This run uses the IHP SG13G2 PDK with a modified .lib file. The gates' delay, capacitance and power values were changed, so the results differ from those of the original IHP SG13G2. The other PDK files (.lef, .gds, wire RC) are unchanged.

File: src/rtl/seg7_scan_driver.sv
// seg7_scan_driver: time-multiplexed N-digit 7-segment driver with a double-buffered frame
module seg7_scan_driver #(
  parameter int NUM_DIGITS     = 6,
  parameter int SCAN_DIV       = 50000,
  parameter int BLINK_PERIOD   = 25000000,
  parameter bit SEG_ACTIVE_LOW = 1,
  parameter bit AN_ACTIVE_LOW  = 1
) (
  input  logic                          clk,
  input  logic                          reset,
  input  logic [4*NUM_DIGITS-1:0]       digits_in,
  input  logic [NUM_DIGITS-1:0]         dp_in,
  input  logic [NUM_DIGITS-1:0]         blank_in,
  input  logic [NUM_DIGITS-1:0]         blink_in,
  input  logic                          lz_en,
  input  logic                          load,
  output logic [6:0]                    seg_out,
  output logic                          dp_out,
  output logic [NUM_DIGITS-1:0]         an_out,
  output logic [$clog2(NUM_DIGITS)-1:0] scan_idx
);
  localparam int IW = $clog2(NUM_DIGITS);
  localparam int CW = $clog2(SCAN_DIV);
  localparam int BW = $clog2(BLINK_PERIOD + 1);
  localparam logic [CW-1:0] CNT_MAX = CW'(SCAN_DIV - 1);
  localparam logic [BW-1:0] BL_MAX = BW'(BLINK_PERIOD - 1);
  localparam logic [IW-1:0] IDX_MAX = IW'(NUM_DIGITS - 1);
  localparam logic [6:0] SEG_OFF = SEG_ACTIVE_LOW ? 7'h7F : 7'h00;
  localparam logic DP_OFF = SEG_ACTIVE_LOW;
  localparam logic [NUM_DIGITS-1:0] AN_OFF = {NUM_DIGITS{AN_ACTIVE_LOW}};
  localparam logic [NUM_DIGITS-1:0] ONE = 1;
  localparam logic [6:0] FONT [16] = '{7'h40, 7'h79, 7'h24, 7'h30, 7'h19, 7'h12, 7'h02, 7'h78,
                                       7'h00, 7'h10, 7'h08, 7'h03, 7'h46, 7'h21, 7'h06, 7'h0E};
  typedef struct packed {
    logic [4*NUM_DIGITS-1:0] dig;
    logic [NUM_DIGITS-1:0]   dp;
    logic [NUM_DIGITS-1:0]   blank;
    logic [NUM_DIGITS-1:0]   blink;
    logic                    lz;
  } frame_t;
  localparam frame_t FRAME_RST = '{dig: '0, dp: '0, blank: '1, blink: '0, lz: 1'b0};
  frame_t in_f, sh_q, sh_d, ac_q, ac_d;
  logic [CW-1:0] cnt_q, cnt_d;
  logic [IW-1:0] idx_q, idx_d;
  logic [BW-1:0] bcnt_q, bcnt_d;
  logic ph_q, ph_d, pend_q, pend_d;
  logic [6:0] seg_q, seg_d;
  logic dp_q, dp_d;
  logic [NUM_DIGITS-1:0] an_q, an_d, zs;
  logic [3:0] cur;
  logic wrap, swap, sup, z;
  always_comb begin
    in_f = '{dig: digits_in, dp: dp_in, blank: blank_in, blink: blink_in, lz: lz_en};
    wrap = cnt_q == CNT_MAX;
    cnt_d = wrap ? '0 : cnt_q + 1'b1;
    idx_d = !wrap ? idx_q : (idx_q == IDX_MAX ? '0 : idx_q + 1'b1);
    bcnt_d = bcnt_q == BL_MAX ? '0 : bcnt_q + 1'b1;
    ph_d = ph_q ^ (bcnt_q == BL_MAX);
    sh_d = load ? in_f : sh_q;
    swap = wrap && idx_q == IDX_MAX && (pend_q || load);
    ac_d = swap ? (load ? in_f : sh_q) : ac_q;
    pend_d = swap ? 1'b0 : (pend_q || load);
    z = 1'b1;
    zs = '0;
    for (int i = NUM_DIGITS - 1; i >= 0; i--) begin
      z = z && (ac_q.dig[4*i +: 4] == 4'h0);
      zs[i] = z;
    end
    cur = ac_q.dig[4*idx_q +: 4];
    sup = ac_q.blank[idx_q] || (ac_q.blink[idx_q] && ph_q) || (ac_q.lz && zs[idx_q] && idx_q != '0);
    seg_d = sup ? SEG_OFF : (SEG_ACTIVE_LOW ? FONT[cur] : ~FONT[cur]);
    dp_d = (sup || !ac_q.dp[idx_q]) ? DP_OFF : ~DP_OFF;
    an_d = (sup || cnt_q == '0) ? AN_OFF : AN_OFF ^ (ONE << idx_q);
  end
  always_ff @(posedge clk) begin
    if (reset) begin
      cnt_q  <= '0;
      idx_q  <= '0;
      bcnt_q <= '0;
      ph_q   <= 1'b0;
      pend_q <= 1'b0;
      sh_q   <= FRAME_RST;
      ac_q   <= FRAME_RST;
      seg_q  <= SEG_OFF;
      dp_q   <= DP_OFF;
      an_q   <= AN_OFF;
    end else begin
      cnt_q  <= cnt_d;
      idx_q  <= idx_d;
      bcnt_q <= bcnt_d;
      ph_q   <= ph_d;
      pend_q <= pend_d;
      sh_q   <= sh_d;
      ac_q   <= ac_d;
      seg_q  <= seg_d;
      dp_q   <= dp_d;
      an_q   <= an_d;
    end
  end
  assign seg_out  = seg_q;
  assign dp_out   = dp_q;
  assign an_out   = an_q;
  assign scan_idx = idx_q;
endmodule

File: config.mk
export PLATFORM = ihp-sg13g2
export DESIGN_NAME = seg7_scan_driver
export DESIGN_NICKNAME = d
export VERILOG_FILES = /design/src/rtl/seg7_scan_driver.sv
export SDC_FILE = /design/constraint.sdc
export NUM_CORES = 1
export LEC_CHECK = 0
export BUFFER_PORTS_ARGS = -buffer_cell sg13g2_buf_2
export CAP_MARGIN = 20
export CORE_ASPECT_RATIO = 0.6
export CORE_MARGIN = 20
export CORE_UTILIZATION = 30
export CTS_CLUSTER_SIZE = 7
export DETAILED_ROUTE_END_ITERATION = 10
export LIB_FILES = /design/modified/sg13g2_stdcell_typ_1p20V_25C.lib
export PLACE_DENSITY = 0.52
export SYNTH_ARGS = -nofsm -noshare
export SYNTH_HDL_FRONTEND = slang
export SYNTH_SLANG_ARGS = --single-unit
File: constraint.sdc
create_clock -name clk -period 1.7 [get_ports clk]
set_clock_uncertainty 0.05 [all_clocks]
set_input_delay 0.17 -clock clk [delete_from_list [all_inputs] [get_ports clk]]
set_output_delay 0.17 -clock clk [all_outputs]
set_load 0.01 [all_outputs]
File: ihp-sg13g2_excerpts/config.mk
# Some lines of ihp-sg13g2/config.mk
# The design's config.mk overrides what is set with ?=.
export DONT_USE_CELLS += \
sg13g2_lgcp_1 \
sg13g2_sighold \
sg13g2_slgcp_1 \
sg13g2_dfrbp_2
export IO_PLACER_V ?= Metal2
export IO_PLACER_H ?= Metal3
export MIN_ROUTING_LAYER    ?= Metal2
export MAX_ROUTING_LAYER    ?= Metal5
File: ihp-sg13g2_excerpts/tech.lef
# Some lines of ihp-sg13g2/lef/sg13g2_tech.lef
LAYER Metal2
  TYPE ROUTING ;
  DIRECTION VERTICAL ;
  PITCH 0.48 ;
  WIDTH 0.20 ;
END Metal2
LAYER Metal3
  TYPE ROUTING ;
  DIRECTION HORIZONTAL ;
  PITCH 0.42 ;
  WIDTH 0.20 ;
END Metal3
LAYER Metal4
  TYPE ROUTING ;
  DIRECTION VERTICAL ;
  PITCH 0.48 ;
  WIDTH 0.20 ;
END Metal4
LAYER Metal5
  TYPE ROUTING ;
  DIRECTION HORIZONTAL ;
  PITCH 0.42 ;
  WIDTH 0.20 ;
END Metal5
# Some lines of ihp-sg13g2/lef/sg13g2_stdcell.lef
SITE CoreSite
  CLASS CORE ;
  SIZE 0.48 BY 3.78 ;
END CoreSite
File: ihp-sg13g2_excerpts/setRC.tcl
# Some lines of ihp-sg13g2/setRC.tcl
# Resistance in kohm and capacitance in pF, per um of wire. Final timing uses extracted values instead.
set_layer_rc -layer Metal2 -resistance 2.53519E-03 -capacitance 1.69121E-04
set_layer_rc -layer Metal3 -resistance 1.54329E-03 -capacitance 1.82832E-04
set_layer_rc -layer Metal4 -resistance 6.31424E-04 -capacitance 1.66454E-04
set_layer_rc -layer Metal5 -resistance 6.84051E-04 -capacitance 8.57431E-05
set_wire_rc -signal -resistance 2.07259E-03 -capacitance 1.73072E-04
set_wire_rc -clock -resistance 2.48603E-03 -capacitance 1.44812E-04
File: ihp-sg13g2_excerpts/modified/cells.lib
/* modified .lib (not the original values) */
/* Excerpt of the modified library that the flow read. It holds, for a selection of cell families,
   the type with the most instances after synthesis (run 1). Some cells of the worst setup path
   after synthesis (run 1) are included. Delay tables are given for some arcs of that path, cut to
   the rows and columns near its slews and loads. Further tables are examples, with their first few
   index points only. Everything else is left out. */
/* /design/modified/sg13g2_stdcell_typ_1p20V_25C.lib (modified) */
library (sg13g2_stdcell_typ_1p20V_25C) {
  delay_model : table_lookup;
  capacitive_load_unit (1,pf);
  leakage_power_unit : "1pW";
  time_unit : "1ns";
  voltage_unit : "1V";
  input_threshold_pct_fall : 50;
  input_threshold_pct_rise : 50;
  nom_voltage : 1.2;
  output_threshold_pct_fall : 50;
  output_threshold_pct_rise : 50;
  slew_lower_threshold_pct_fall : 20;
  slew_lower_threshold_pct_rise : 20;
  slew_upper_threshold_pct_fall : 80;
  slew_upper_threshold_pct_rise : 80;
  power_lut_template (POWER_7x7ds1) {
    variable_1 : input_transition_time;
    variable_2 : total_output_net_capacitance;
  }
  lu_table_template (TIMING_DELAY_7x7ds1) {
    variable_1 : input_net_transition;
    variable_2 : total_output_net_capacitance;
  }
  power_lut_template (passive_POWER_7x1ds1) {
    variable_1 : input_transition_time;
  }
  cell (sg13g2_a21oi_1) {
    area : 9.072;
    cell_leakage_power : 76.6996;
    pin (Y) {
      direction : "output";
      function : "!((A1*A2)+B1)";
      timing () {
        related_pin : "A1";
        timing_sense : negative_unate;
        timing_type : combinational;
        cell_rise (TIMING_DELAY_7x7ds1) {
          index_1 ("0.0186, 0.0966");
          index_2 ("0.001, 0.0234, 0.039");
          values ( \
            "0.0351826, 0.134027, 0.201552", \
            "0.0544859, 0.158371, 0.226214" \
          );
        }
      }
      internal_power () {
        related_pin : "B1";
        rise_power (POWER_7x7ds1) {
          index_1 ("0.0186, 0.0966, 0.174");
          index_2 ("0.001, 0.0234, 0.039");
          values ( \
            "0.00165358, 0.00198351, 0.00195307", \
            "0.00160976, 0.00180001, 0.00183542", \
            "0.00172331, 0.00174356, 0.00178744" \
          );
        }
      }
    }
    pin (A1) {
      direction : "input";
      capacitance : 0.00298378;
    }
    pin (A2) {
      direction : "input";
      capacitance : 0.003019;
    }
    pin (B1) {
      direction : "input";
      capacitance : 0.00284951;
    }
  }
  cell (sg13g2_and2_1) {
    area : 9.072;
    cell_leakage_power : 93.5748;
    pin (X) {
      direction : "output";
      function : "(A*B)";
      timing () {
        related_pin : "B";
        timing_sense : positive_unate;
        timing_type : combinational;
        cell_fall (TIMING_DELAY_7x7ds1) {
          index_1 ("0.0186, 0.0966, 0.174");
          index_2 ("0.001, 0.0234");
          values ( \
            "0.0516136, 0.0990906", \
            "0.0817874, 0.130214", \
            "0.101524, 0.151083" \
          );
        }
      }
    }
    pin (A) {
      direction : "input";
      capacitance : 0.00254256;
    }
    pin (B) {
      direction : "input";
      capacitance : 0.00253612;
    }
  }
  cell (sg13g2_buf_1) {
    area : 7.2576;
    cell_leakage_power : 93.7694;
    pin (X) {
      direction : "output";
      function : "A";
    }
    pin (A) {
      direction : "input";
      capacitance : 0.0026029;
    }
  }
  cell (sg13g2_buf_2) {
    area : 9.072;
    pin (X) {
      direction : "output";
      function : "A";
      timing () {
        related_pin : "A";
        timing_sense : positive_unate;
        timing_type : combinational;
        cell_fall (TIMING_DELAY_7x7ds1) {
          index_1 ("0.0186, 0.0966");
          index_2 ("0.001, 0.0468, 0.078");
          values ( \
            "0.0488382, 0.0980544, 0.126165", \
            "0.077863, 0.128119, 0.156298" \
          );
        }
      }
    }
    pin (A) {
      direction : "input";
      capacitance : 0.00301215;
    }
  }
  cell (sg13g2_dfrbpq_1) {
    area : 48.9888;
    cell_leakage_power : 408.413;
    pin (Q) {
      direction : "output";
      function : "IQ";
      timing () {
        related_pin : "CLK";
        timing_sense : non_unate;
        timing_type : rising_edge;
        cell_fall (TIMING_DELAY_7x7ds1) {
          index_1 ("0.0186, 0.0966, 0.174");
          index_2 ("0.001, 0.0234, 0.039");
          values ( \
            "0.168171, 0.227939, 0.265667", \
            "0.209164, 0.26907, 0.306947", \
            "0.236723, 0.296597, 0.334433" \
          );
        }
      }
    }
    pin (CLK) {
      direction : "input";
      capacitance : 0.00288047;
      internal_power () {
        rise_power (passive_POWER_7x1ds1) {
          index_1 ("0.0186, 0.0966");
          values ( \
            "0.00651761, 0.00628969" \
          );
        }
      }
    }
    pin (D) {
      direction : "input";
      capacitance : 0.0014764;
    }
    pin (RESET_B) {
      direction : "input";
      capacitance : 0.00529013;
    }
    ff (IQ,IQN) {
      clear : "RESET_B'";
      clocked_on : "CLK";
      next_state : "D";
    }
  }
  cell (sg13g2_inv_1) {
    area : 5.4432;
    cell_leakage_power : 73.0837;
    pin (Y) {
      direction : "output";
      function : "!(A)";
      timing () {
        related_pin : "A";
        timing_sense : negative_unate;
        timing_type : combinational;
        cell_rise (TIMING_DELAY_7x7ds1) {
          index_1 ("0.0186, 0.0966");
          index_2 ("0.001, 0.0234, 0.039");
          values ( \
            "0.0187139, 0.0772562, 0.116605", \
            "0.0362484, 0.115915, 0.156831" \
          );
        }
      }
    }
    pin (A) {
      direction : "input";
      capacitance : 0.0026954;
    }
  }
  cell (sg13g2_mux2_1) {
    area : 18.144;
    cell_leakage_power : 169.974;
    pin (X) {
      direction : "output";
      function : "(!S*A0)+(S*A1)";
      timing () {
        related_pin : "A0";
        timing_sense : positive_unate;
        timing_type : combinational;
        cell_rise (TIMING_DELAY_7x7ds1) {
          index_1 ("0.0186, 0.0966");
          index_2 ("0.001, 0.0234");
          values ( \
            "0.0575442, 0.108982", \
            "0.0834113, 0.135091" \
          );
        }
      }
    }
    pin (A0) {
      direction : "input";
      capacitance : 0.00269713;
    }
    pin (A1) {
      direction : "input";
      capacitance : 0.00279807;
    }
    pin (S) {
      direction : "input";
      capacitance : 0.0048988;
    }
  }
  cell (sg13g2_nand2_1) {
    area : 7.2576;
    cell_leakage_power : 68.2463;
    pin (Y) {
      direction : "output";
      function : "!(A*B)";
      internal_power () {
        related_pin : "B";
        rise_power (POWER_7x7ds1) {
          index_1 ("0.0186, 0.0966, 0.174");
          index_2 ("0.001, 0.0234");
          values ( \
            "0.00130434, 0.001403", \
            "0.00120234, 0.00131197", \
            "0.00128013, 0.00127074" \
          );
        }
      }
    }
    pin (A) {
      direction : "input";
      capacitance : 0.00346312;
    }
    pin (B) {
      direction : "input";
      capacitance : 0.00357374;
    }
  }
  cell (sg13g2_nand4_1) {
    area : 10.8864;
    pin (Y) {
      direction : "output";
      function : "!(A*B*C*D)";
      timing () {
        related_pin : "B";
        timing_sense : negative_unate;
        timing_type : combinational;
        cell_fall (TIMING_DELAY_7x7ds1) {
          index_1 ("0.0966, 0.174");
          index_2 ("0.001, 0.0234");
          values ( \
            "0.0728284, 0.210919", \
            "0.086652, 0.233696" \
          );
        }
      }
    }
    pin (A) {
      direction : "input";
      capacitance : 0.00344524;
    }
    pin (B) {
      direction : "input";
      capacitance : 0.00361241;
    }
    pin (C) {
      direction : "input";
      capacitance : 0.00363488;
    }
    pin (D) {
      direction : "input";
      capacitance : 0.00359921;
    }
  }
  cell (sg13g2_nor2_1) {
    area : 7.2576;
    cell_leakage_power : 48.9249;
    pin (Y) {
      direction : "output";
      function : "!(A+B)";
    }
    pin (A) {
      direction : "input";
      capacitance : 0.00307109;
    }
    pin (B) {
      direction : "input";
      capacitance : 0.00294825;
    }
  }
  cell (sg13g2_nor3_2) {
    area : 16.3296;
    pin (Y) {
      direction : "output";
      function : "!(A+B+C)";
      timing () {
        related_pin : "C";
        timing_sense : negative_unate;
        timing_type : combinational;
        cell_rise (TIMING_DELAY_7x7ds1) {
          index_1 ("0.0186, 0.0966");
          index_2 ("0.001, 0.0468");
          values ( \
            "0.0412051, 0.225638", \
            "0.0618794, 0.251727" \
          );
        }
      }
    }
    pin (A) {
      direction : "input";
      capacitance : 0.00581729;
    }
    pin (B) {
      direction : "input";
      capacitance : 0.00580932;
    }
    pin (C) {
      direction : "input";
      capacitance : 0.00562757;
    }
  }
  cell (sg13g2_o21ai_1) {
    area : 9.072;
    cell_leakage_power : 91.1808;
    pin (Y) {
      direction : "output";
      function : "!((A1+A2)*B1)";
      timing () {
        related_pin : "A1";
        timing_sense : negative_unate;
        timing_type : combinational;
        cell_rise (TIMING_DELAY_7x7ds1) {
          index_1 ("0.0186, 0.0966, 0.174");
          index_2 ("0.001, 0.0234");
          values ( \
            "0.0715204, 0.239281", \
            "0.102023, 0.273954", \
            "0.121856, 0.303629" \
          );
        }
      }
    }
    pin (A1) {
      direction : "input";
      capacitance : 0.00343898;
    }
    pin (A2) {
      direction : "input";
      capacitance : 0.00340741;
    }
    pin (B1) {
      direction : "input";
      capacitance : 0.00327382;
    }
  }
  cell (sg13g2_or2_1) {
    area : 9.072;
    cell_leakage_power : 143.619;
    pin (X) {
      direction : "output";
      function : "(A+B)";
    }
    pin (A) {
      direction : "input";
      capacitance : 0.00269094;
    }
    pin (B) {
      direction : "input";
      capacitance : 0.00250386;
    }
  }
  cell (sg13g2_or4_1) {
    area : 14.5152;
    pin (X) {
      direction : "output";
      function : "(A+B+C+D)";
      timing () {
        related_pin : "B";
        timing_sense : positive_unate;
        timing_type : combinational;
        cell_fall (TIMING_DELAY_7x7ds1) {
          index_1 ("0.0186, 0.0966, 0.174");
          index_2 ("0.001, 0.0234, 0.039");
          values ( \
            "0.132367, 0.195828, 0.225931", \
            "0.151731, 0.215307, 0.245542", \
            "0.16619, 0.230211, 0.260617" \
          );
        }
      }
    }
    pin (A) {
      direction : "input";
      capacitance : 0.00282076;
    }
    pin (B) {
      direction : "input";
      capacitance : 0.00272189;
    }
    pin (C) {
      direction : "input";
      capacitance : 0.00268619;
    }
    pin (D) {
      direction : "input";
      capacitance : 0.0025967;
    }
  }
  cell (sg13g2_tiehi) {
    area : 7.2576;
    cell_leakage_power : 49.9368;
    pin (L_HI) {
      direction : "output";
      function : "1";
    }
  }
  cell (sg13g2_xor2_1) {
    area : 14.5152;
    cell_leakage_power : 155.246;
    pin (X) {
      direction : "output";
      function : "(A^B)";
      timing () {
        related_pin : "A";
        timing_sense : non_unate;
        timing_type : combinational;
        cell_rise (TIMING_DELAY_7x7ds1) {
          index_1 ("0.0186, 0.0966");
          index_2 ("0.001, 0.0234");
          values ( \
            "0.0475682, 0.15444", \
            "0.0707451, 0.181251" \
          );
        }
      }
    }
    pin (A) {
      direction : "input";
      capacitance : 0.00545801;
    }
    pin (B) {
      direction : "input";
      capacitance : 0.00487883;
    }
  }
}
(results with the modified .lib)
==> Yosys cells after proc, flatten, opt, wreduce, memory -nomap -nowiden <==
Memory sizes are Yosys's and may differ from the RTL's. A register that Yosys moved wholly into a read port is not among the register bits.
Index checks and enable logic that the tools add are counted.
{ "word_totals": {"register_bits": 139, "latchBits": 0, "ram_bits": 0, "rom_bits": 112, "input_bits": 46, "out_inout_bits": 17, "mem_count": 1} }
{ "mem_list": {"columns": ["memory", "words", "width", "rd", "rd_ports_with_merged_regs", "wr", "line", "rtl"], "rows": [
  ["(name not given)", 16, 7, 1, 1, 0, "71", "seg_d = sup ? SEG_OFF : (SEG_ACTIVE_LOW ? FONT[cur] : ~FONT[cur]);"]
]} }
{ "classes": {"n_addsub": 3, "mul": 0, "div_mod_pow": 0, "order_cmp": 1, "eq_ne": 3, "shifts": 2, "n_mux": 11, "bitwise_logic": 3, "n_reduce_logical": 29} }
{ "ops": {"columns": ["op", "n"], "rows": [
  ["43-bit two-way mux", 1],
  ["25-bit by 1-bit adder with 25-bit output (second input constant)", 1],
  ["25-bit == test (second input constant)", 1],
  ["4-bit logical NOT", 6],
  ["24-bit by 6-bit indexed part select with 4-bit output", 1],
  ["16-bit by 1-bit adder with 16-bit output (second input constant)", 1],
  ["16-bit == test (second input constant)", 1],
  ["16-bit logical NOT", 1],
  ["1-bit binary-select mux with 3-bit select", 4],
  ["1-bit logical AND", 10],
  ["2-bit OR reduction", 5],
  ["6-bit NOT", 1],
  ["1-bit by 3-bit << shifter with 6-bit output (first input constant)", 1],
  ["1-bit logical OR", 5],
  ["1-bit two-way mux", 5],
  ["4-bit NOT with 5-bit output", 1],
  ["3-bit by 4-bit < comparator with 1-bit output (second input constant)", 1],
  ["3-bit by 1-bit adder with 3-bit output (second input constant)", 1],
  ["3-bit == test (second input constant)", 1],
  ["3-bit two-way mux", 1],
  ["3-bit nonzero test", 1],
  ["1-bit logical NOT", 1],
  ["1-bit bitwise XOR", 1]
]} }

==> Depth between registers and ports, before layout <==
Gate-level depths: netlist (run 1).
{ "depth": {"word_depth": 13, "mapped_depth": 10} }

==> Worst setup path after synthesis (run 1) <==
Ideal clock, no wire load.
{ "synth_timing": {"path_kind": "reg2reg", "start": "reg cnt_q[11]", "end": "reg ac_q[11] in the netlist's numbering", "setup_ns": 0.140, "arrival_ns": 1.079, "slack_ns": 0.431, "stages_incl_launch_ff": 10, "path_buffers": 2, "synth_period_minus_slack_ns": 1.269, "cell_sequence": "dfrbpq_1 > or4_1 > nor4_2 > nand4_1 > nor3_2 > nand4_1 > buf_4 > and2_1 > buf_2 > o21ai_1"} }
{ "synth_via": {"elab_chain_len": 3} }
{ "synth_rtl": {"columns": ["element", "line", "rtl"], "rows": [
  ["start: declaration", "43", "logic [CW-1:0] cnt_q, cnt_d;"],
  ["start signal: assignment", "88", "cnt_q <= cnt_d;"],
  ["16-bit == test", "54", "wrap = cnt_q == CNT_MAX;"],
  ["1-bit logical AND (2 in a row)", "60", "swap = wrap && idx_q == IDX_MAX && (pend_q || load);"],
  ["end signal: assignment", "83", "ac_q <= FRAME_RST;"],
  ["end signal: assignment", "94", "ac_q <= ac_d;"],
  ["end: declaration", "42", "frame_t in_f, sh_q, sh_d, ac_q, ac_d;"]
]} }
Every way passes these cells.
A chain may end at the register's enable or synchronous reset.

==> Worst setup path after layout (run 1) <==
{ "layout_timing": {"start": "reg bcnt_q[11]", "end": "reg bcnt_q[11]"} }
{ "layout_via": {"elab_chain_len": 2} }
{ "layout_rtl": {"columns": ["element", "line", "rtl"], "rows": [
  ["start: declaration", "45", "logic [BW-1:0] bcnt_q, bcnt_d;"],
  ["start signal: assignment", "90", "bcnt_q <= bcnt_d;"],
  ["branches (longest 2 deep; another with 25-bit by 1-bit adder with 25-bit output)", null, null]
]} }
Parallel ways; which one is timed is not known.

==> Use of the excerpt's cells after synthesis (run 1) <==
{ "synth_cell_usage": {"columns": ["cell", "n", "area_um2"], "rows": [
  ["dfrbpq_1", 146, 7152.4],
  ["a21oi_1", 130, 1179.4],
  ["nand2_1", 78, 566.1],
  ["nor2_1", 60, 435.5],
  ["inv_1", 49, 266.7],
  ["buf_1", 42, 304.8],
  ["o21ai_1", 23, 208.7],
  ["xor2_1", 21, 304.8],
  ["nand4_1", 17, 185.1],
  ["and2_1", 12, 108.9],
  ["mux2_1", 8, 145.2],
  ["buf_2", 8, 72.6],
  ["or2_1", 6, 54.4],
  ["nor3_2", 1, 16.3],
  ["or4_1", 1, 14.5],
  ["tiehi", 1, 7.3],
  ["other types (16)", 138, 1507.7],
  ["all cells", 741, 12530.2]
]} }

==> Worst setup path after synthesis (run 1), arc by arc <==
Ideal clock, no wire load.
{ "synth_path_start": {"path_kind": "reg2reg", "launch_clock_arrival_ns": 0.0000} }
{ "synth_arcs": {"columns": ["cell", "arc", "edge_in_out", "input_slew_ns", "output_load_pF", "arc_delay_ns"], "rows": [
  ["dfrbpq_1", "CLK -> Q", "rise -> fall", 0.0000, 0.0140, 0.1929],
  ["or4_1", "B -> X", "fall -> fall", 0.0563, 0.0054, 0.1542],
  ["nor4_2", "D -> Y", "fall -> rise", 0.0363, 0.0072, 0.0940],
  ["nand4_1", "D -> Y", "rise -> fall", 0.1114, 0.0054, 0.1113],
  ["nor3_2", "C -> Y", "fall -> rise", 0.0799, 0.0186, 0.1300],
  ["nand4_1", "B -> Y", "rise -> fall", 0.1417, 0.0041, 0.1006],
  ["buf_4", "A -> X", "fall -> fall", 0.0721, 0.0234, 0.0830],
  ["and2_1", "B -> X", "fall -> fall", 0.0274, 0.0030, 0.0592],
  ["buf_2", "A -> X", "fall -> fall", 0.0179, 0.0224, 0.0716],
  ["o21ai_1", "A1 -> Y", "fall -> rise", 0.0374, 0.0015, 0.0824]
]} }
{ "synth_path_end": {"arrival_ns": 1.0792, "required_ns": 1.5101, "slack_ns": 0.4309} }

(results with the modified .lib)
==> summary.md, run 1 <==
| Metric | Value |
|---|---|
| Top cells by count, synth | `dfrbpq_1, a21oi_1, nand2_1` |
| Arr. time, crit path | `1.58 ns` |
| First-pass GRT wire length | `38.0 mm` |
| Remaining DRCs | `0` |
| Top-count cell post-synth | `dfrbpq_1` |
| DIE WIDTH | `304 um` |
| Pwr dens | `433 nW/um2` |
| Final Power | `7170 uW` |
| Mapped Cells | `741` |
| Slowest CP cell | `dfrbpq_1` |
| Number of buffers added for setup after CTS | `0` |
| IO Pins | `63` |
| Initial detailed-routing violation count | `188` |
| TritonCTS clock tree | `built` |
| H-tree levels | `5` |
| Initial antenna violation count | `0` |
| Clk buf depth | `3` |
| Pin count of the biggest net entering global routing | `17` |
| Yosys reg bits | `146` |
| CP top delay family | `simple AND/OR/NAND/NOR gates` |
| # diodes | `0` |
| Worst hold path class | `input port to flop` |
| Synth warnings | `1` |
| Tightest Pin Transition | `0.385 ns` |
| Clk pin slew, worst setup/hold paths | `0.02 ns` |
| Fmax | `683 MHz` |
| Violated checks | `max-fanout violations` |
| Setup TNS | `0 ns` |
| Synth cell types | `32` |
| CTS root buf | `buf_8` |
| Peak supply drop | `0.00841 V` |
| Outcome | `finished with violations` |
| Drt wl/cell | `22.2 um` |
| Vias/cell | `5.11` |
| Share of layout cells above drive strength 1 | `0.127` |
| Hold Vio Cnt, Final | `0` |
| Worst setup SP type | `flop` |
| Post-Syn Area per Cell | `16.9 um2` |
| Gpl congestion | `0.499` |
| Cell mode on critical path | `buf_1` |
| Worst Path Buf+Inv | `2` |
| Clock sinks | `146` |
| RSZ-0062 raised after global routing | `false` |
| Vias in the first global route | `6125` |
| CP cell instances | `and4_1 -> and3_1 -> and2_1 -> nand4_1 -> o21ai_1 -> buf_1 -> buf_1 -> nor2_1` |
| Pleak | `1.37 uW` |
| Final Cell Area | `16600 um2` |
| Area after DPL | `14300 um2` |
| Final Cycle Share | `0.861` |
| Kind of critical path | `flop to flop` |
| Total grt overflow | `0` |
| Crit path to | `bcnt_q[11]$_SDFF_PP0_` |
| WL final | `23.7 mm` |
| Max-slew headroom | `0.847` |
| TritonCTS Buffers | `49` |
| Reg-to-reg critical path endpoint | `bcnt_q[11]$_SDFF_PP0_` |
| Required time of the critical path | `1.82 ns` |
| Yosys top cell area share | `0.571` |
| # rows | `41` |
| GRT Total Usage | `0.0541` |
| Worst reg-to-reg setup slack | `0.24 ns` |
| Initial Util | `0.307` |
| R2R depth | `8` |
| Chip height | `198 um` |
| Final std cells w/o fill | `1069` |
| Antenna viol nets, final | `0` |
| Hold path depth | `3` |
| Core footprint | `40800 um2` |
| Number of cells on the critical path | `8` |
| Clock Latency Late Sink | `0.31 ns` |
| Crit-path max cell delay | `0.26 ns` |
| Final Max Slew Viols | `0` |
| Dominant synthesized flop cell | `dfrbpq_1` |
| Final Setup Violations | `0` |
| Tap cell count | `0` |
| DRT Metal2 WL | `11.1 mm` |
| Drt pass-1 iters | `5` |
| Buffers on Ports | `62` |
| Largest area contributor in the netlist | `dfrbpq_1` |
| RR Startpoint | `bcnt_q[11]$_SDFF_PP0_` |
| Max-fanout violation count | `1` |
| Critical path fanouts, max | `8` |
| Post-Place Cells | `968` |
| Post-synthesis cell area | `12500 um2` |
| Metal4 routed WL | `73 um` |
| Uppermost layer routed | `Metal5` |
| Core Util, Final | `0.405` |
| Metal3 wire length | `12.5 mm` |
| Synth area leaders | `dfrbpq_1, a21oi_1, nand2_1, nor2_1, nand2b_1` |
| Hpwl dp | `17.9 mm` |
| Max Cap Violations | `0` |
| Synthesis-to-finish area growth | `32.1%` |
| Final min period | `1.46 ns` |
| Die area | `60300 um2` |
| Layout net count | `1103` |
| Worst Setup End Kind | `flop` |
| Vias | `5465` |
| Critical path origin | `bcnt_q[11]$_SDFF_PP0_` |
| Seq/Total Area, Yosys | `0.571` |
worst reg2reg max path, delay by kind of cell, from the launching register on:
kind            cells  stage delay (ns)
flops               1             0.26
simple gates        5             0.59
buf+inv             2             0.32
compound gates      1             0.12
metrics by stage:
| stage | setup WS (ns) | hold slack, ns |
|---|---|---|
| floorplan | 0.431 | 0.217 |
| global placement | 0.250 | 0.233 |
| finish | 0.237 | 0.0335 |
| detailed placement | 0.245 | 0.233 |
| global route | 0.140 | 0.0133 |
| CTS | 0.245 | 0.0111 |
logic make-up after synthesis:
group	count (synthesis)	synth area share
AO/OA/AOI/OAI	159	0.117
XOR/XNOR	41	0.0475
buffers and inverters	100	0.0526
flip-flops	146	0.571
multiplexers	10	0.0177
other	1	0.000579
AND/OR/NAND/NOR	284	0.194
state kept, by name, indices dropped and copies added (netlist names):
name / flops
ac_q: 43
sh_q: 43
bcnt_q: 25
cnt_q: 16
seg_out: 7
an_out: 6
scan_idx: 3
dp_out: 1
pend_q: 1
ph_q: 1
timing repair:
item / in CTS / in global routing
hold buffers: 38 / 0
hold endpoints to repair: 36 / 0
gates resized for setup: 0 / 0
cells in the final DEF, fill, tap and decap left out, drive strengths merged, types with 2 or more instances in the layout:
cell	instances
xor2	21
buf	196
a21o	4
inv	49
mux4	2
and3	2
nand3b	2
nand4	17
nand2b	48
dfrbpq	146
dlygate4sd3	38
or2	6
nor2b	8
nand3	25
nor2	60
and4	2
nand2	78
nor4	10
mux2	8
and2	12
nor3	11
o21ai	23
or3	2
tiehi	146
xnor2	20
a21oi	130
routing by layer:
metal,up-vias,global-route usage
Metal5,-,0
Metal4,2,0
Metal3,22,0.104
Metal2,2365,0.113
Metal1,3076,-
how the worst min path moves through the flow:
stage                               startpoint              endpoint  slack (ns)
after CTS                         digits_in[0]   sh_q[19]$_SDFF_PP0_        0.01
after global placement    ac_q[3]$_SDFFE_PP0P_  ac_q[3]$_SDFFE_PP0P_        0.23
final                             digits_in[4]   sh_q[23]$_SDFF_PP0_        0.03
after detailed placement  ac_q[1]$_SDFFE_PP0P_  ac_q[1]$_SDFFE_PP0P_        0.23
after global routing              digits_in[0]   sh_q[19]$_SDFF_PP0_        0.01
after floorplan           ac_q[2]$_SDFFE_PP0P_  ac_q[2]$_SDFFE_PP0P_        0.22
report_power, final:
| part | switching, uW | internal, uW |
|---|---|---|
| registers | 18.5 | 2750 |
| clock network | 1330 | 2800 |
| logic | 159 | 117 |
| total | 1510 | 5660 |
layout make-up:
type	instances	area (um2)
clock buffers	63	1630
repair buffers	171	1730
flip-flops and latches	146	7150
multi-input cells	494	4710
tie cells	146	1060
inverters	49	267
fillers	2569	24300
(Power assumes the default switching activity.)
==> inputs of run 2 (changes only) <==
--- a/config.mk
+++ b/config.mk
@@ -13,6 +13,7 @@
 export CTS_CLUSTER_SIZE = 7
 export DETAILED_ROUTE_END_ITERATION = 10
 export LIB_FILES = /design/modified/sg13g2_stdcell_typ_1p20V_25C.lib
+export MAX_ROUTING_LAYER = Metal4
 export PLACE_DENSITY = 0.52
 export SYNTH_ARGS = -nofsm -noshare
 export SYNTH_HDL_FRONTEND = slang
(results with the modified .lib)
==> summary.md, run 2 (synthesis gave the netlist of run 1 again) <==
| Metric | Value |
|---|---|
| Outcome | `finished with violations` |
| Violated checks | `max-fanout violations` |
| Hold Vio Cnt, Final | `0 (unchanged)` |
| Buffers on Ports | `62 (unchanged)` |
| Initial Util | `0.307 (unchanged)` |
| CTS root buf | `buf_8` |
| Chip height | `198 um (unchanged)` |
| Clk buf depth | `3 (unchanged)` |
| Initial antenna violation count | `0 (unchanged)` |
| Worst hold path class | `input port to flop` |
| GRT Total Usage | `0.0751 (+0.0210)` |
| Max-slew headroom | `0.838 (-0.00816)` |
| Setup TNS | `0 ns (unchanged)` |
| Vias | `5435 (-0.55%)` |
| DIE WIDTH | `304 um (unchanged)` |
| WL final | `23.7 mm (+0.11%)` |
| # diodes | `0 (unchanged)` |
| CTS resizes | `0 (unchanged)` |
| Clock Latency Late Sink | `0.31 ns (about the same)` |
| Peak supply drop | `0.00845 V (+0.43%)` |
| Worst Setup End Kind | `flop` |
| Max Cap Violations | `0 (unchanged)` |
| IO Pins | `63 (unchanged)` |
| Top Registers | `ac_q: 43 flops, sh_q: 43 flops, bcnt_q: 25 flops` |
| Drt pass-1 iters | `4 (-1)` |
| Tap cell count | `0 (unchanged)` |
| Worst Hold End | `sh_q[19]$_SDFF_PP0_` |
| Number of buffers added for setup after CTS | `0 (unchanged)` |
| # rows | `41 (unchanged)` |
| Uppermost layer routed | `Metal4` |
| Gpl congestion | `0.617 (+24%)` |
| Final Setup Violations | `0 (unchanged)` |
| Reg-to-reg critical path endpoint | `bcnt_q[11]$_SDFF_PP0_` |
| Die area | `60300 um2 (unchanged)` |
| Final Max Slew Viols | `0 (unchanged)` |
| Initial detailed-routing violation count | `188 (unchanged)` |
| Vias in the first global route | `6160 (+0.57%)` |
| First-pass GRT wire length | `38.1 mm (+0.19%)` |
| Synthesis-to-finish area growth | `32.1% (unchanged)` |
| Metal3 wire length | `12.5 mm (+0.18%)` |
| DRT Metal2 WL | `11.2 mm (+0.48%)` |
| TritonCTS Buffers | `49 (unchanged)` |
| Remaining DRCs | `0 (unchanged)` |
| Core footprint | `40800 um2 (unchanged)` |
| Hold path depth | `3 (unchanged)` |
| Hold Crit Start | `digits_in[0]` |
| Worst reg-to-reg setup slack | `0.25 ns (about the same)` |
| Worst setup SP type | `flop` |
| Kind of critical path | `flop to flop` |
| H-tree levels | `5 (unchanged)` |
| Filler cell count | `2569 (unchanged)` |
| Antenna viol nets, final | `0 (unchanged)` |
| Arr. time, crit path | `1.57 ns (about the same)` |
| Pin count of the biggest net entering global routing | `17 (unchanged)` |
| Critical path fanouts, max | `8 (unchanged)` |
| TritonCTS clock tree | `built` |
| Clock sinks | `146 (unchanged)` |
| Tightest Pin Transition | `0.405 ns (+0.0205 ns)` |
| Hpwl dp | `17.9 mm (unchanged)` |
| Total grt overflow | `0 (unchanged)` |
| Drt wl/cell | `22.2 um (+0.11%)` |
| Max-fanout violation count | `1 (unchanged)` |
| Layout net count | `1103 (unchanged)` |
| R2R depth | `8 (unchanged)` |
| Final Cycle Share | `0.855 (-0.00580)` |
| Metal4 routed WL | `56 um (-23%)` |
| Share of layout cells above drive strength 1 | `0.127 (unchanged)` |
| RSZ-0062 raised after global routing | `false` |
| Commonest non-fill, non-tap cells in the layout | `dfrbpq_1, tiehi, a21oi_1` |
| Pwr dens | `432 nW/um2 (-0.12%)` |
| Core Util, Final | `0.405 (unchanged)` |
| Fmax | `688 MHz (+0.68%)` |
| Pleak | `1.37 uW (unchanged)` |
| RR Startpoint | `bcnt_q[11]$_SDFF_PP0_` |
| Clk pin slew, worst setup/hold paths | `0.02 ns (about the same)` |
| Final min period | `1.45 ns (-0.00986 ns)` |
| Required time of the critical path | `1.82 ns (about the same)` |
| Vias/cell | `5.08 (-0.55%)` |
-- run 2: cell counts in the layout (fill, tap and decap cells not counted) --
Identical to the previous run, type by type.
-- run 2: layer usage --
metal	vias to the layer above	track usage
Metal1	3072	-
Metal2	2348	0.113
Metal3	15	0.104
Metal4	0	0
Metal5	-	-
-- run 2: through the flow --
stage | worst slack [ns] | hold WS (ns) | instances | cell area, um2 | power, uW
4_1_cts | 0.245 | 0.0111 | 1069 | 16600 | 7240
6_report | 0.247 | 0.0250 | 1069 | 16600 | 7160
2_1_floorplan | 0.431 | 0.217 | 886 | 13600 | 2920
3_3_place_gp | 0.250 | 0.233 | 968 | 14300 | 3000
3_5_place_dp | 0.245 | 0.233 | 968 | 14300 | 3010
5_1_grt | 0.140 | 0.0140 | 1069 | 16600 | 7460
-- run 2: critical path: stages (launching register included) --
cell and delay (ns):
dfrbpq_1 0.26, and4_1 0.17, and3_1 0.13, and2_1 0.12, nand4_1 0.12, o21ai_1 0.12
buf_1 0.15, buf_1 0.16, nor2_1 0.06
-- run 2: worst max path at each step --
stage	to	startpoint	slack, ns	cells after the start
6_report	bcnt_q[11]$_SDFF_PP0_	bcnt_q[11]$_SDFF_PP0_	0.25	8
5_1_grt	seg_out[3]$_SDFF_PP1_	scan_idx[1]$_SDFFE_PP0P_	0.14	9
4_1_cts	bcnt_q[13]$_SDFF_PP0_	bcnt_q[11]$_SDFF_PP0_	0.24	8
3_5_place_dp	bcnt_q[13]$_SDFF_PP0_	bcnt_q[11]$_SDFF_PP0_	0.24	8
3_3_place_gp	bcnt_q[24]$_SDFF_PP0_	bcnt_q[11]$_SDFF_PP0_	0.25	8
2_1_floorplan	ac_q[11]$_SDFFE_PP1P_	cnt_q[11]$_SDFF_PP0_	0.43	9
-- run 2: where the power goes --
group / total [uW] / switching, uW / internal [uW]
Sequential: 2760 / 18.4 / 2750
Combinational: 277 / 160 / 117
Clock: 4120 / 1320 / 2800
-- run 2: area by class of cell --
cell class / instances / area [um2] / area share
Clock buffer: 63 / 1630 / 0.0985
Inverter: 49 / 267 / 0.0161
Multi-Input combinational cell: 494 / 4710 / 0.285
Sequential cell: 146 / 7150 / 0.432
Tie cell: 146 / 1060 / 0.0640
Timing Repair Buffer: 171 / 1730 / 0.105
-- run 2: what timing repair did --
action | 4_1_cts | 5_1_grt
hold buffers | 38 | 0
hold endpoints to repair | 36 | 0
endpoints found under the setup margin | 0 | 0
